===== src/rtl/ehl_dfi_cmd_sched.sv =====
// ehl_dfi_cmd_sched: read/write arbiter feeding the DFI command slot, with turnaround gaps,
// a starvation limit and write-data credit tracking against the PHY write-data FIFO.
// Latency: grant in cycle N (combinational), cmd_valid/cmd_we/cmd_addr registered in N+1.
// Backpressure: cmd_ready=0 holds the output register and blocks all grants; gap counters keep running.
// Ports:
//   clk, reset_n                 controller clock, async active-low reset
//   rd_req/rd_addr/rd_gnt        read requester (request held until grant)
//   wr_req/wr_addr/wr_gnt        write requester (request held until grant)
//   wr_done                      PHY consumed one write burst (returns one credit)
//   cmd_valid/cmd_we/cmd_addr    registered command to the DFI pipeline, cmd_ready accepts
//   credits, credit_err          free write credits, sticky credit-return overflow flag
module ehl_dfi_cmd_sched #(
  parameter int unsigned T_WTR        = 4,
  parameter int unsigned T_RTW        = 6,
  parameter int unsigned WR_CREDITS   = 16,
  parameter int unsigned STARVE_LIMIT = 8,
  parameter int unsigned ADDR_W       = 28
) (
  input  logic              clk,
  input  logic              reset_n,
  input  logic              rd_req,
  input  logic [ADDR_W-1:0] rd_addr,
  output logic              rd_gnt,
  input  logic              wr_req,
  input  logic [ADDR_W-1:0] wr_addr,
  output logic              wr_gnt,
  input  logic              wr_done,
  output logic              cmd_valid,
  output logic              cmd_we,
  output logic [ADDR_W-1:0] cmd_addr,
  input  logic              cmd_ready,
  output logic [4:0]        credits,
  output logic              credit_err
);

  typedef enum logic [1:0] {
    ST_IDLE   = 2'd0,
    ST_RD_RUN = 2'd1,
    ST_WR_RUN = 2'd2
  } state_t;

  localparam logic [4:0] CRED_MAX = 5'(WR_CREDITS);
  localparam logic [7:0] STARVE   = 8'(STARVE_LIMIT);
  // The capture cycle itself is the first cycle of the gap, so the counter is
  // loaded one short: a capture at N makes the other side eligible at N+T.
  localparam logic [3:0] WTR_LOAD = 4'(T_WTR - 1);
  localparam logic [3:0] RTW_LOAD = 4'(T_RTW - 1);

  state_t            state_q, state_d;
  logic [3:0]        wtr_cnt_q, wtr_cnt_d;
  logic [3:0]        rtw_cnt_q, rtw_cnt_d;
  logic [7:0]        streak_q, streak_d;
  logic [4:0]        credits_q, credits_d;
  logic              credit_err_q, credit_err_d;
  logic              cmd_valid_q, cmd_valid_d;
  logic              cmd_we_q, cmd_we_d;
  logic [ADDR_W-1:0] cmd_addr_q, cmd_addr_d;

  logic rd_elig, wr_elig;
  logic rd_sel, wr_sel;
  logic other_req, leave_dir;
  logic rd_gnt_int, wr_gnt_int;

  assign rd_elig = rd_req && (wtr_cnt_q == 4'd0);
  assign wr_elig = wr_req && (credits_q != 5'd0) && (rtw_cnt_q == 4'd0);

  // Direction selection. While leaving a direction, only the new side may be
  // granted; the state flips on that first grant, not when the switch decision is made.
  always_comb begin
    rd_sel    = 1'b0;
    wr_sel    = 1'b0;
    other_req = 1'b0;
    leave_dir = 1'b0;
    case (state_q)
      ST_RD_RUN: begin
        other_req = wr_req;
        leave_dir = !rd_req || (wr_req && (streak_q >= STARVE));
        if (leave_dir) wr_sel = wr_elig;
        else           rd_sel = rd_elig;
      end
      ST_WR_RUN: begin
        other_req = rd_req;
        leave_dir = !wr_req || (rd_req && (streak_q >= STARVE));
        if (leave_dir) rd_sel = rd_elig;
        else           wr_sel = wr_elig;
      end
      default: begin
        rd_sel = rd_elig;
        wr_sel = !rd_elig && wr_elig;
      end
    endcase
  end

  // A stalled output register blocks capture; reset forces grants low.
  assign rd_gnt_int = reset_n && cmd_ready && rd_sel;
  assign wr_gnt_int = reset_n && cmd_ready && wr_sel;
  assign rd_gnt     = rd_gnt_int;
  assign wr_gnt     = wr_gnt_int;

  always_comb begin
    state_d      = state_q;
    streak_d     = streak_q;
    wtr_cnt_d    = (wtr_cnt_q != 4'd0) ? wtr_cnt_q - 4'd1 : 4'd0;
    rtw_cnt_d    = (rtw_cnt_q != 4'd0) ? rtw_cnt_q - 4'd1 : 4'd0;
    credits_d    = credits_q;
    credit_err_d = credit_err_q || (wr_done && (credits_q == CRED_MAX));
    cmd_valid_d  = cmd_valid_q;
    cmd_we_d     = cmd_we_q;
    cmd_addr_d   = cmd_addr_q;

    // Streak counts consecutive same-direction grants only while the other side waits;
    // the first grant after a direction change counts as one.
    if (rd_gnt_int) begin
      state_d   = ST_RD_RUN;
      rtw_cnt_d = RTW_LOAD;
      if (!wr_req)                  streak_d = 8'd0;
      else if (state_q == ST_RD_RUN) streak_d = streak_q + 8'd1;
      else                          streak_d = 8'd1;
    end else if (wr_gnt_int) begin
      state_d   = ST_WR_RUN;
      wtr_cnt_d = WTR_LOAD;
      if (!rd_req)                  streak_d = 8'd0;
      else if (state_q == ST_WR_RUN) streak_d = streak_q + 8'd1;
      else                          streak_d = 8'd1;
    end else if (!other_req) begin
      streak_d = 8'd0;
    end

    // A grant and a returned burst in the same cycle cancel out; a return while
    // the FIFO is already empty is flagged and otherwise ignored.
    if (wr_gnt_int && !wr_done) begin
      credits_d = credits_q - 5'd1;
    end else if (!wr_gnt_int && wr_done && (credits_q != CRED_MAX)) begin
      credits_d = credits_q + 5'd1;
    end

    if (rd_gnt_int || wr_gnt_int) begin
      cmd_valid_d = 1'b1;
      cmd_we_d    = wr_gnt_int;
      cmd_addr_d  = wr_gnt_int ? wr_addr : rd_addr;
    end else if (cmd_ready) begin
      cmd_valid_d = 1'b0;
    end
  end

  always_ff @(posedge clk or negedge reset_n) begin
    if (!reset_n) begin
      state_q      <= ST_IDLE;
      wtr_cnt_q    <= 4'd0;
      rtw_cnt_q    <= 4'd0;
      streak_q     <= 8'd0;
      credits_q    <= CRED_MAX;
      credit_err_q <= 1'b0;
      cmd_valid_q  <= 1'b0;
      cmd_we_q     <= 1'b0;
      cmd_addr_q   <= '0;
    end else begin
      state_q      <= state_d;
      wtr_cnt_q    <= wtr_cnt_d;
      rtw_cnt_q    <= rtw_cnt_d;
      streak_q     <= streak_d;
      credits_q    <= credits_d;
      credit_err_q <= credit_err_d;
      cmd_valid_q  <= cmd_valid_d;
      cmd_we_q     <= cmd_we_d;
      cmd_addr_q   <= cmd_addr_d;
    end
  end

  assign cmd_valid  = cmd_valid_q;
  assign cmd_we     = cmd_we_q;
  assign cmd_addr   = cmd_addr_q;
  assign credits    = credits_q;
  assign credit_err = credit_err_q;

endmodule


===== config.mk =====
export PLATFORM = asap7
export DESIGN_NAME = ehl_dfi_cmd_sched
export DESIGN_NICKNAME = d
export VERILOG_FILES = /design/src/rtl/ehl_dfi_cmd_sched.sv
export SDC_FILE = /design/constraint.sdc
export NUM_CORES = 1
export LEC_CHECK = 0
export BUFFER_PORTS_ARGS = -buffer_cell BUFx2_ASAP7_75t_R
export CAP_MARGIN = 20
export CORE_MARGIN = 1.5
export CORE_UTILIZATION = 40
export CORNER = WC
export CTS_CLUSTER_DIAMETER = 15
export CTS_CLUSTER_SIZE = 20
export DETAILED_ROUTE_END_ITERATION = 10
export GPL_ROUTABILITY_DRIVEN = 0
export PLACE_DENSITY = 0.74
export SYNTH_ARGS = -nofsm -noshare
export SYNTH_HDL_FRONTEND = slang
export SYNTH_SLANG_ARGS = --single-unit

===== constraint.sdc =====
# times in ps, capacitances in fF
create_clock -name clk -period 670 [get_ports clk]
set_clock_uncertainty 10 [all_clocks]
set_input_delay 0 -clock clk [delete_from_list [all_inputs] [get_ports clk]]
set_output_delay 0 -clock clk [all_outputs]
set_load 5 [all_outputs]

# [Word-level counts from Yosys, hierarchy flattened]
# Cells that the tools add are included.
[op_classes] addsub=5 mux=26 n_reduce_logical=30 n_eq_ne=5 n_lt_le_gt_ge=1
[op_table] cell="$mux 8" count=7
[op_table] cell="$mux 28" count=1
[op_table] cell="$mux 4" count=5
[op_table] cell="$logic_and 1x1->1" count=13
[op_table] cell="$mux 5" count=2
[op_table] cell="$add 8x1->8 const B" count=1
[op_table] cell="$ge 8x4->1 const B" count=1
[op_table] cell="$logic_not 4->1" count=2
[op_table] cell="$reduce_bool 4->1" count=2
[op_table] cell="$sub 4x1->4 const B" count=2
[op_table] cell="$mux 1" count=6
[op_table] cell="$pmux 1 s2" count=3
[op_table] cell="$reduce_bool 2->1" count=3
[op_table] cell="$add 5x1->5 const B" count=1
[op_table] cell="$eq 5x5->1 const B" count=1
[op_table] cell="$logic_not 1->1" count=5
[op_table] cell="$ne 5x5->1 const B" count=1
[op_table] cell="$reduce_bool 5->1" count=1
[op_table] cell="$sub 5x1->5 const B" count=1
[op_table] cell="$logic_or 1x1->1" count=4
[op_table] cell="$mux 2" count=2
[op_table] cell="$ne 3x1->1 const B" count=1
[op_table] cell="$eq 2x1->1 const B" count=1
[op_table] cell="$eq 2x2->1 const B" count=1
[totals] inputBits=62 ff_bits=54 elab_cells=76 out_inout_bits=38

# [Logic depth before layout (Yosys ltp)]
# Gate-level depths: netlist of run 1.
[logic_depth] ltp_word=11 depth_mapped=13 ltp_nobuf=12

# [Least setup slack after synthesis of run 1]
# Ideal clock, no wire load.
[synth_timing] path_kind="register -> register" startpoint="reg state_q[1]" endpoint="reg credits_q[3], in the netlist credits[3]" setup_ps=39.7 synth_period_minus_slack_ps=631.2 arrival_ps=581.5 slack_ps=38.8 path_stages_with_launch=14 path_cell_list="DFFASRHQNx1 INVx2 OA211x2 AOI221x1 AO21x2 INVx3 BUFx12f AND2x4 FAx1 INVx1 FAx1 AND3x1 AO21x1 XNOR2x1"
[synth_between] elab_chain_len=7 word_cells_on_any_way=10 cone_classes="eq/ne (2); mux (2); reduce/logical (6)"
[synth_lines] item="start: declaration" line="49" rtl="state_t state_q, state_d;"
[synth_lines] item="start signal: assignment" line="158" rtl="state_q <= state_d;"
[synth_lines] item="$eq 2x2->1 or $eq 2x1->1 (tied branches)"
[synth_lines] item="$pmux 1 s2 *" line="74" rtl="case (state_q)"
[synth_lines] item="$logic_and 1x1->1 *" line="96" rtl="assign wr_gnt_int = reset_n && cmd_ready && wr_sel;"
[synth_lines] item="$logic_not 1->1" line="133" rtl="end else if (!wr_gnt_int && wr_done && (credits_q != CRED_MAX)) begin"
[synth_lines] item="$logic_and 1x1->1 (2 in series)" line="133"
[synth_lines] item="$reduce_bool 2->1 (no line)"
[synth_lines] item="end signal: assignment" line="162" rtl="credits_q <= credits_d;"
[synth_lines] item="end: declaration" line="53" rtl="logic [4:0] credits_q, credits_d;"
# Mark *: on every way between the ends. The rest lies on a longest branch, timed or not.
# A chain may end at the register's enable or synchronous reset.

# [Worst setup path in the final report of run 1]
[layout_timing] startpoint="reg rtw_cnt_q[0]" endpoint="reg cmd_addr_q[27], in the netlist cmd_addr[27]"
[layout_between] elab_chain_len=6 word_cells_on_any_way=9 cone_classes="mux (4); reduce/logical (5)"
[layout_lines] item="start: declaration" line="51" rtl="logic [3:0] rtw_cnt_q, rtw_cnt_d;"
[layout_lines] item="start signal: assignment" line="160" rtl="rtw_cnt_q <= rtw_cnt_d;"
[layout_lines] item="$logic_not 4->1 *" line="65" rtl="assign wr_elig = wr_req && (credits_q != 5'd0) && (rtw_cnt_q == 4'd0);"
[layout_lines] item="$logic_and 1x1->1 *" line="65"
[layout_lines] item="$mux 1 (tied with other cells)" line="84" rtl="if (leave_dir) rd_sel = rd_elig;"
[layout_lines] item="$pmux 1 s2 *" line="74"
[layout_lines] item="$logic_and 1x1->1 *" line="96"
[layout_lines] item="$mux 28 or $logic_or 1x1->1 (tied branches)" line="140, 137"
[layout_lines] item="end signal: assignment" line="166" rtl="cmd_addr_q <= cmd_addr_d;"
[layout_lines] item="end: declaration" line="57" rtl="logic [ADDR_W-1:0] cmd_addr_q, cmd_addr_d;"
# Marks and branches as above.

==> metrics.cfg, run 1 <==
[placed_design]
hpwl_um=657.8
port_buffers=99
dp_cells=464

[power_and_ir_drop]
clkPwrFrac_pct=8.5
swShare_pct=42.67
power_leakage_nw=617.6
power_frac_comb_pct=58.1
internal_power_uw=203.6
p_sw_uw=152.0
seqPwrFrac_pct=33.4
powerDensity_mw_per_mm2=6101
peakVddDrop_mv=1.966

[synthesis]
syn-cell-area_um2=36.99
synth_seq_area_share_pct=51.24
yosysMostFrequentCell=INVx1
yosysTopAreaCell=DFFASRHQNx1
netlist.area_leader.share_pct=51.24
synth_fa_ha_area_share_pct=1.104
synth_common_cells=52 x INVx1, 50 x DFFASRHQNx1, 38 x AO21x1, 29 x AO32x1, 12 x AND3x1
ys.flop_type=DFFASRHQNx1
synth_comb_area_leader=compound AO/OA/AOI/OAI gates
synth-simple-area-share_pct=10.60
synth-compound-area-share_pct=23.81
yosys_warnings=1
synthTopCellsByArea=DFFASRHQNx1 51%, AO32x1 9.1%, AO21x1 9.0%
synthCells=253
synth-seq-cells=50
synth_xor_area_share_pct=1.853
async_flop_share_pct=100.0
syn_avg_cell_area_um2=0.1462
ys_types=31

[finish]
diodes=0
drive_gt1_share_pct=51.83
area_growth_pct=57.87
final_nets=609
fin_cells=616

[clock_network]
path_clk_slew_ps=64
cts_buffer_depth=2
cts_buffers=5
root_buffer=BUFx2
htree_levels=2
clock_latency_ps=87
clock-sinks=50
cts_tree=done
cts_setup_buffers=0

[drt]
detail-route-antenna-nets=0
wl_m3_um=554
dr_wl_m4_um=84
drt_pass1_iterations=4
m2_length_um=361
wl_per_cell_um=1.727
drtIter0Drc=78
drc=0
vias=3637
drt_wl_total_um=1064
routed_via_density=5.904

[timing]
maxSlewHeadroom_pct=20.94
fmax_mhz=1654
worst_hold_slack_ps=-2.405
hold_viol=2
rsz0062_at_grt=false
period_share_pct=90.24
setup_tns_ps=0
setup-violations-final=0
period_minus_slack_ps=604.6
finalMaxSlewViolations=0
tightestPinTransition_ps=253.0

[worst_setup_path]
crit_arrival_ps=683
crit_slowest_cell=DFFASRHQNx1
r2r-end=cmd_addr[27]$_DFFE_PN0P_
cp-start-kind=flip-flop
r2r-start=rtw_cnt_q[0]$_DFF_PN0_
r2r_cells=10
end_kind=flip-flop
crit_type=reg2reg
slowest_delay_ps=117
cp.required_ps=748
r2r_slack_ps=65
cpMostUsedCell=BUFx2
worstPathCellList=AND3x1 > NAND2x1 > OR3x1 > AO21x2 > INVx3 > BUFx3 > NOR2x1 > BUFx2 > AO21x1 > BUFx2
cp_max_fo=37

[floorplan]
std_cell_rows=35
fp.dieW_um=12.62
dieArea_um2=159.2
ios=100
initial_core_util_pct=40.95
fp.coreArea_um2=90.32
die_height_um=12.62

[run_status]
run_status=finished with violations
violations=negative hold slack

[global_routing]
gr-total-overflow=0
grt_usage_pct=7.485
grt_max_degree=52
grt_pass1_vias=3292
grt_pass1_wl_um=1587

[job]
maxCapViolations=0

[hold_path]
hold_class=in2async

## worst max-delay path: cells and delay by family, from the launching register on
family / cells / cell delay (ps)
flops: 1 / 117
compound gates: 2 / 102
simple gates: 4 / 180
buf+inv: 4 / 190
## per-layer routing
layer	share of wire, %	global-route usage [%]
M7	0	0
M6	0	0
M5	6.1	2.905
M4	7.9	2.087
M3	52	15.78
M2	34	15.69
## state kept, by name, summed over array words and instances (netlist names)
register	cells
cmd_addr	28
credits	5
rtw_cnt_q	4
streak_q	4
wtr_cnt_q	4
state_q	2
cmd_valid	1
cmd_we	1
credit_err	1
## kinds of logic (layout without fill, tap and decap cells)
family,count (synthesis),in the layout
XOR/XNOR,4,4
buffers and inverters,70,314
AO/OA/AOI/OAI,85,85
other,1,50
adder cells (fa/ha/maj),2,2
AND/OR/NAND/NOR,41,41
flip-flops,50,50
## timing repair
| action | in CTS | in global routing |
|---|---|---|
| setup endpoints to repair | 0 | 7 |
| hold endpoints to repair | 89 | 75 |
| resized for setup | 0 | 1 |
| hold buffers | 102 | 42 |
## placed cells by master (no fill, tap or decap), types with 2 or more instances in the layout
| cell | netlist | layout |
|---|---|---|
| AND2x2 | 5 | 5 |
| AND3x1 | 12 | 12 |
| AND4x1 | 2 | 2 |
| AND5x1 | 4 | 4 |
| AO21x1 | 38 | 38 |
| AO32x1 | 29 | 29 |
| AOI21x1 | 5 | 5 |
| BUFx2 | 9 | 255 |
| BUFx3 | 1 | 2 |
| DFFASRHQNx1 | 50 | 50 |
| FAx1 | 2 | 2 |
| INVx1 | 52 | 52 |
| INVx2 | 2 | 2 |
| INVx3 | 1 | 2 |
| NAND2x1 | 2 | 2 |
| NOR2x1 | 5 | 5 |
| OA211x2 | 5 | 5 |
| OA21x2 | 5 | 5 |
| OR2x2 | 2 | 2 |
| OR3x1 | 6 | 6 |
| TIEHIx1 | 1 | 50 |
| XNOR2x1 | 3 | 3 |
## cell type report
type | count | area [µm²]
tie cells | 50 | 2.187
flip-flops and latches | 50 | 18.95
multi-input cells | 132 | 13.82
clock inverters | 2 | 0.1604
fillers | 444 | 31.93
inverters | 55 | 2.464
repair buffers | 251 | 18.33
clock buffers | 6 | 0.4374
well taps | 70 | 2.041
## power groups by stage
stage,combinational (mW),sequential (mW),clock [mW]
after global routing,0.217,0.121,0.0325
after global placement,0.170,0.120,0
after floorplan,0.129,0.120,0
after detailed placement,0.171,0.121,0
after CTS,0.198,0.119,0.0308
final,0.207,0.119,0.0303
## how the worst max path moves through the flow
stage	start	end	slack, ps	cells past startpoint
4_1_cts	rtw_cnt_q[0]$_DFF_PN0_	cmd_addr[11]$_DFFE_PN0P_	32	10
6_report	rtw_cnt_q[0]$_DFF_PN0_	cmd_addr[27]$_DFFE_PN0P_	65	10
3_3_place_gp	rtw_cnt_q[0]$_DFF_PN0_	cmd_addr[2]$_DFFE_PN0P_	78	9
3_5_place_dp	rtw_cnt_q[0]$_DFF_PN0_	cmd_addr[11]$_DFFE_PN0P_	65	9
2_1_floorplan	state_q[1]$_DFFE_PN0P_	credits[3]$_DFFE_PN0P_	39	13
5_1_grt	rtw_cnt_q[0]$_DFF_PN0_	credits[3]$_DFFE_PN0P_	34	12
## per-stage QoR
step / instance area [µm²] / power [mW] / util, % / worst slack (ps)
after floorplan: 39.13 / 0.2490 / - / 38.79
after global placement: 47.28 / 0.2903 / 52.35 / 78.35
after detailed placement: 47.28 / 0.2924 / 52.35 / 64.85
after CTS: 55.32 / 0.3482 / 61.24 / 32.37
after global routing: 58.39 / 0.3702 / 64.65 / 33.78
final: 58.39 / 0.3563 / 64.65 / 65.36
(Power assumes the default switching activity.)
==> run 2: changes to the inputs <==
--- a/config.mk
+++ b/config.mk
@@ -10,7 +10,7 @@
 export CORE_MARGIN = 1.5
 export CORE_UTILIZATION = 40
 export CORNER = WC
-export CTS_CLUSTER_DIAMETER = 15
+export CTS_CLUSTER_DIAMETER = 25
 export CTS_CLUSTER_SIZE = 20
 export DETAILED_ROUTE_END_ITERATION = 10
 export GPL_ROUTABILITY_DRIVEN = 0
==> constraint.sdc (replaced) <==
# times in ps, capacitances in fF
create_clock -name clk -period 700 [get_ports clk]
set_clock_uncertainty 10 [all_clocks]
set_input_delay 0 -clock clk [delete_from_list [all_inputs] [get_ports clk]]
set_output_delay 0 -clock clk [all_outputs]
set_load 5 [all_outputs]
==> metrics.cfg, run 2 (synthesized netlist as in run 1, its figures left out) <==
[power_and_ir_drop]
swShare_pct=41.79
power_uw=345.3
powerDensity_mw_per_mm2=6004
p_sw_uw=144.3
seqPwrFrac_pct=33.2
peakVddDrop_mv=1.885
internal_power_uw=200.4
power_frac_comb_pct=56.6
clkPwrFrac_pct=10.2
power_leakage_nw=606.6

[job]
maxCapViolations=0

[finish]
final_nets=594
multi_input_area_um2=13.82
utilization_pct=63.68
regArea_um2=18.95
layout_commonest_cell=BUFx2
fin_area_um2=57.52
fin_cells=601
largest_reg_flops=28
diodes=0
area_growth_pct=55.50
final_cell_mix=240 x BUFx2, 52 x INVx1, 50 x DFFASRHQNx1, 50 x TIEHIx1, 38 x AO21x1
drive_gt1_share_pct=50.47
n_fill_cell=441

[clock_network]
clock_latency_ps=87
root_buffer=BUFx2
path_clk_slew_ps=66
cts_buffers=5
cts-hold-fix-buffers=102
cts_resized=0
cts_tree=done
cts_setup_buffers=0
htree_levels=2
clock-sinks=50
cts_buffer_depth=2

[worst_setup_path]
cp_max_fo=12
crit_type=reg2reg
end_kind=flip-flop
r2r-start=wtr_cnt_q[1]$_DFF_PN0_
r2r-end=credits[3]$_DFFE_PN0P_
r2r_slack_ps=61
cp-endpoint=credits[3]$_DFFE_PN0P_
r2r_cells=11
crit_arrival_ps=686
startpoint=wtr_cnt_q[1]$_DFF_PN0_
cp-start-kind=flip-flop
cp.required_ps=747

[timing]
setup-violations-final=0
worst_hold_slack_ps=1.203
maxSlewHeadroom_pct=28.13
fmax_mhz=1565
rsz0062_at_grt=false
period_minus_slack_ps=638.9
worst_slack_ps=61.13
setup_tns_ps=0
tightestPinTransition_ps=230.0
period_share_pct=91.27
hold_viol=0
finalMaxSlewViolations=0

[floorplan]
std_cell_rows=35
fp.coreArea_um2=90.32
dieArea_um2=159.2
initial_core_util_pct=40.95
die_height_um=12.62
ios=100
fp.dieW_um=12.62

[global_routing]
grt_max_degree=52
grt_pass1_vias=3313
grt_usage_pct=7.546
gr-total-overflow=0
grt_pass1_wl_um=1599

[drt]
wl_per_cell_um=1.770
detail-route-antenna-nets=0
drc=0
vias=3640
drt_wl_total_um=1064
routed_via_density=6.057
drt_pass1_iterations=3
drtIter0Drc=128

[placed_design]
dpl_cell_area_um2=47.14
port_buffers=99
dp_slack_ps=71.12
dp_cells=462
hpwl_um=654.4

[hold_path]
hold_class=in2reg
min_from=rd_req

[run_status]
run_status=complete, no violations

==> run 2: changes by cell type in the layout (fill, tap and decap cells not counted) <==
| cell | before | now |
|---|---|---|
| BUFx2 | 255 | 240 |
| BUFx10 | 0 | 1 |
| BUFx3 | 2 | 1 |
| BUFx8 | 0 | 1 |
| INVx3 | 2 | 1 |
==> run 2: final cells by class <==
cell class	instances	share of cell area, %
sequential	50	32.95
timing repair buffer	236	29.94
multi-input combinational	132	24.03
inverter	55	4.284
tie	50	3.802
tap	70	3.549
clock buffer	7	1.293
clock inverter	1	0.1521
==> run 2: metal layers <==
metal	wire length, µm	part of all wire (%)	global-route usage (%)
M7	0	0	0
M6	0	0	0
M5	75	7.0	3.536
M4	115	11	2.358
M3	520	49	14.73
M2	352	33	16.44
==> run 2: power by group through the flow <==
stage	Sequential (mW)	Clock, mW	Combinational, mW
after floorplan	0.115	0	0.124
after global placement	0.116	0	0.162
after detailed placement	0.116	0	0.163
after CTS	0.114	0.0361	0.189
after global routing	0.116	0.0378	0.205
final	0.115	0.0353	0.195
==> run 2: critical path, stage by stage (launching register included) <==
cell	delay [ps]
DFFASRHQNx1	132
AND5x1	77
OR3x1	30
AO21x2	47
INVx3	33
AND2x4	47
FAx1	42
INVx1	36
FAx1	44
AND3x1	48
AO21x1	30
XNOR2x1	33
==> run 2: worst min-delay path by stage <==
| stage | to | slack, ps | cells past startpoint |
|---|---|---|---|
| floorplan | credits[4]$_DFFE_PN1P_ | -53 | 0 |
| global placement | cmd_valid$_DFFE_PN0P_ | 17 | 2 |
| detailed placement | cmd_valid$_DFFE_PN0P_ | 18 | 2 |
| CTS | cmd_addr[14]$_DFFE_PN0P_ | -52 | 3 |
| global route | cmd_addr[22]$_DFFE_PN0P_ | -1 | 5 |
| finish | streak_q[3]$_DFFE_PN0P_ | 1 | 4 |
==> run 3: changes to the inputs <==
--- a/config.mk
+++ b/config.mk
@@ -5,6 +5,7 @@
 export SDC_FILE = /design/constraint.sdc
 export NUM_CORES = 1
 export LEC_CHECK = 0
+export ABC_AREA = 1
 export BUFFER_PORTS_ARGS = -buffer_cell BUFx2_ASAP7_75t_R
 export CAP_MARGIN = 20
 export CORE_MARGIN = 1.5
@@ -14,7 +15,8 @@
 export CTS_CLUSTER_SIZE = 20
 export DETAILED_ROUTE_END_ITERATION = 10
 export GPL_ROUTABILITY_DRIVEN = 0
-export PLACE_DENSITY = 0.74
+export PLACE_DENSITY = 0.63
+export SLEW_MARGIN = 40
 export SYNTH_ARGS = -nofsm -noshare
 export SYNTH_HDL_FRONTEND = slang
 export SYNTH_SLANG_ARGS = --single-unit
==> metrics.cfg, run 3 <==
[worst_setup_path]
critical-path-top-delay-family=flip-flops
startpoint=state_q[1]$_DFFE_PN0P_
end_kind=flip-flop
cp.required_ps=754
worstPathCellList=NAND2x1 > AND2x2 > OAI21x1 > AOI21x1 > NAND2x2 > INVx1 > FAx1 > INVx1 > FAx1 > INVx1 > AO21x1 > OAI21x1 > XOR2x2
cp-start-kind=flip-flop
crit_type=reg2reg
r2r-start=state_q[1]$_DFFE_PN0P_
cp-endpoint=credits[3]$_DFFE_PN0P_
cp_max_fo=4
r2r_slack_ps=66
crit_slowest_cell=DFFASRHQNx1
crit_arrival_ps=688
r2r_cells=13
cp.depth=13
cpMostUsedCell=INVx1
critical_path_buf_inv_count=3
slowest_delay_ps=137
r2r-end=credits[3]$_DFFE_PN0P_

[timing]
maxSlewHeadroom_pct=42.48
rsz0062_at_grt=false
tightestPinTransition_ps=184.1
worst_hold_slack_ps=6.080
setup_tns_ps=0
fmax_mhz=1577
period_share_pct=90.56
worst_slack_ps=66.08
hold_viol=0
setup-violations-final=0
period_minus_slack_ps=633.9
finalMaxSlewViolations=0

[power_and_ir_drop]
powerDensity_mw_per_mm2=5855
power_leakage_nw=677.7
power_uw=383.1
peakVddDrop_mv=2.357

[synthesis]
syn-cell-area_um2=39.82
yosysTopAreaCell=DFFASRHQNx1
netlist.area_leader.share_pct=47.60
ys.flop_type=DFFASRHQNx1
synth_seq_area_share_pct=47.60
synthCells=258
synthTopCellsByArea=DFFASRHQNx1 48%, AOI22x1 11%, OAI21x1 11%
syn_avg_cell_area_um2=0.1543
ys_types=28
yosys_warnings=1
async_flop_share_pct=100.0
synth-seq-cells=50
synth_common_cells=52 x INVx1, 50 x DFFASRHQNx1, 36 x OAI21x1, 30 x AOI22x1, 11 x AO21x1
yosysMostFrequentCell=INVx1

[run_status]
run_status=complete, no violations

[global_routing]
gr-total-overflow=0
grt_pass1_wl_um=1463
grt_pass1_vias=3309
grt_max_degree=37
grt_usage_pct=6.546

[clock_network]
cts_setup_buffers=0
cts_tree=done
cts_buffers=5
clock_latency_ps=88
clock-sinks=50
root_buffer=BUFx2
cts_buffer_depth=2
path_clk_slew_ps=76
htree_levels=2

[floorplan]
dieArea_um2=168.4
fp.coreArea_um2=96.58
die_height_um=12.98
std_cell_rows=36
fp.dieW_um=12.98
ios=100
initial_core_util_pct=41.23

[finish]
final_nets=660
area_growth_pct=64.34
final_cell_mix=291 x BUFx2, 52 x INVx1, 50 x DFFASRHQNx1, 50 x TIEHIx1, 36 x OAI21x1
layout_commonest_cell=BUFx2
diodes=0
drive_gt1_share_pct=54.77
largest_reg_flops=28

[drt]
drc=0
vias=3630
drtIter0Drc=43
drt_wl_total_um=1041
detail-route-antenna-nets=0
drt_pass1_iterations=4
wl_per_cell_um=1.556
routed_via_density=5.426

[placed_design]
port_buffers=99
dp_slack_ps=71.75
hpwl_um=665.6

[job]
maxCapViolations=0

[hold_path]
hold_class=in2async

run 3: cell types whose count changed in the layout (fill, tap and decap cells not counted), sizes merged, moves of 4 or more:
cell | before | now
BUF | 243 | 298
OAI21 | 1 | 36
AOI22 | 0 | 30
AO32 | 29 | 0
AO21 | 39 | 11
NAND2 | 2 | 12
NAND3 | 0 | 6
AND3 | 12 | 7
OA211 | 5 | 0
OR3 | 6 | 1
AND5 | 4 | 0
XOR2 | 1 | 5
run 3: per-layer routing:
| layer | vias to the layer above | wire [µm] | global-route usage (%) |
|---|---|---|---|
| M1 | 1464 | - | - |
| M7 | - | 0 | 0 |
| M6 | 0 | 0 | 0 |
| M4 | 75 | 68 | 2.168 |
| M5 | 0 | 86 | 3.012 |
| M2 | 1898 | 361 | 13.70 |
| M3 | 193 | 525 | 13.24 |
run 3: layout make-up:
type | instances | area (µm²)
Clock inverter | 2 | 0.1895
Inverter | 57 | 2.566
Sequential cell | 50 | 18.95
Tie cell | 50 | 2.187
Tap cell | 72 | 2.100
Timing Repair Buffer | 292 | 21.71
Fill cell | 507 | 31.14
Clock buffer | 6 | 0.5686
Multi-Input combinational cell | 140 | 17.16
run 3: through the flow:
stage / area, µm² / utilization (%) / std cells
global placement: 50.65 / 52.45 / 473
finish: 65.44 / 67.75 / 669
floorplan: 41.96 / - / 307
CTS: 58.95 / 61.04 / 584
detailed placement: 50.68 / 52.48 / 473
global route: 65.44 / 67.75 / 669
run 3: cell families after synthesis:
kind of cell / share of synthesized area [%]
compound gates: 27.02
buf+inv: 9.191
flops: 47.60
simple gates: 11.42
xor+xnor: 3.625
fa+ha+maj: 1.025
other cells: 0.1098
run 3: worst min path at each step:
stage | to | depth (start not counted)
finish | credits[3]$_DFFE_PN0P_ | 5
global route | streak_q[3]$_DFFE_PN0P_ | 5
CTS | cmd_addr[16]$_DFFE_PN0P_ | 3
detailed placement | credits[3]$_DFFE_PN0P_ | 1
global placement | credits[2]$_DFFE_PN0P_ | 1
floorplan | credits[4]$_DFFE_PN1P_ | 0
run 3: timing repair:
item,in CTS,in global routing
hold buffers,103,83
endpoints found under the hold margin,55,39
gates resized for setup,0,0
run 3: worst reg2reg max path: stages (launching register included):
cell and delay [ps]:
DFFASRHQNx1 137, NAND2x1 52, AND2x2 43, OAI21x1 19
AOI21x1 44, NAND2x2 32, INVx1 39, FAx1 35
INVx1 38, FAx1 35, INVx1 28, AO21x1 33
OAI21x1 19, XOR2x2 50
run 3: report_power, final:
group	internal (mW)	switching, mW	total (mW)
Sequential	0.106	0.0246	0.131
Combinational	0.0984	0.119	0.218
Clock	0.0120	0.0222	0.0342
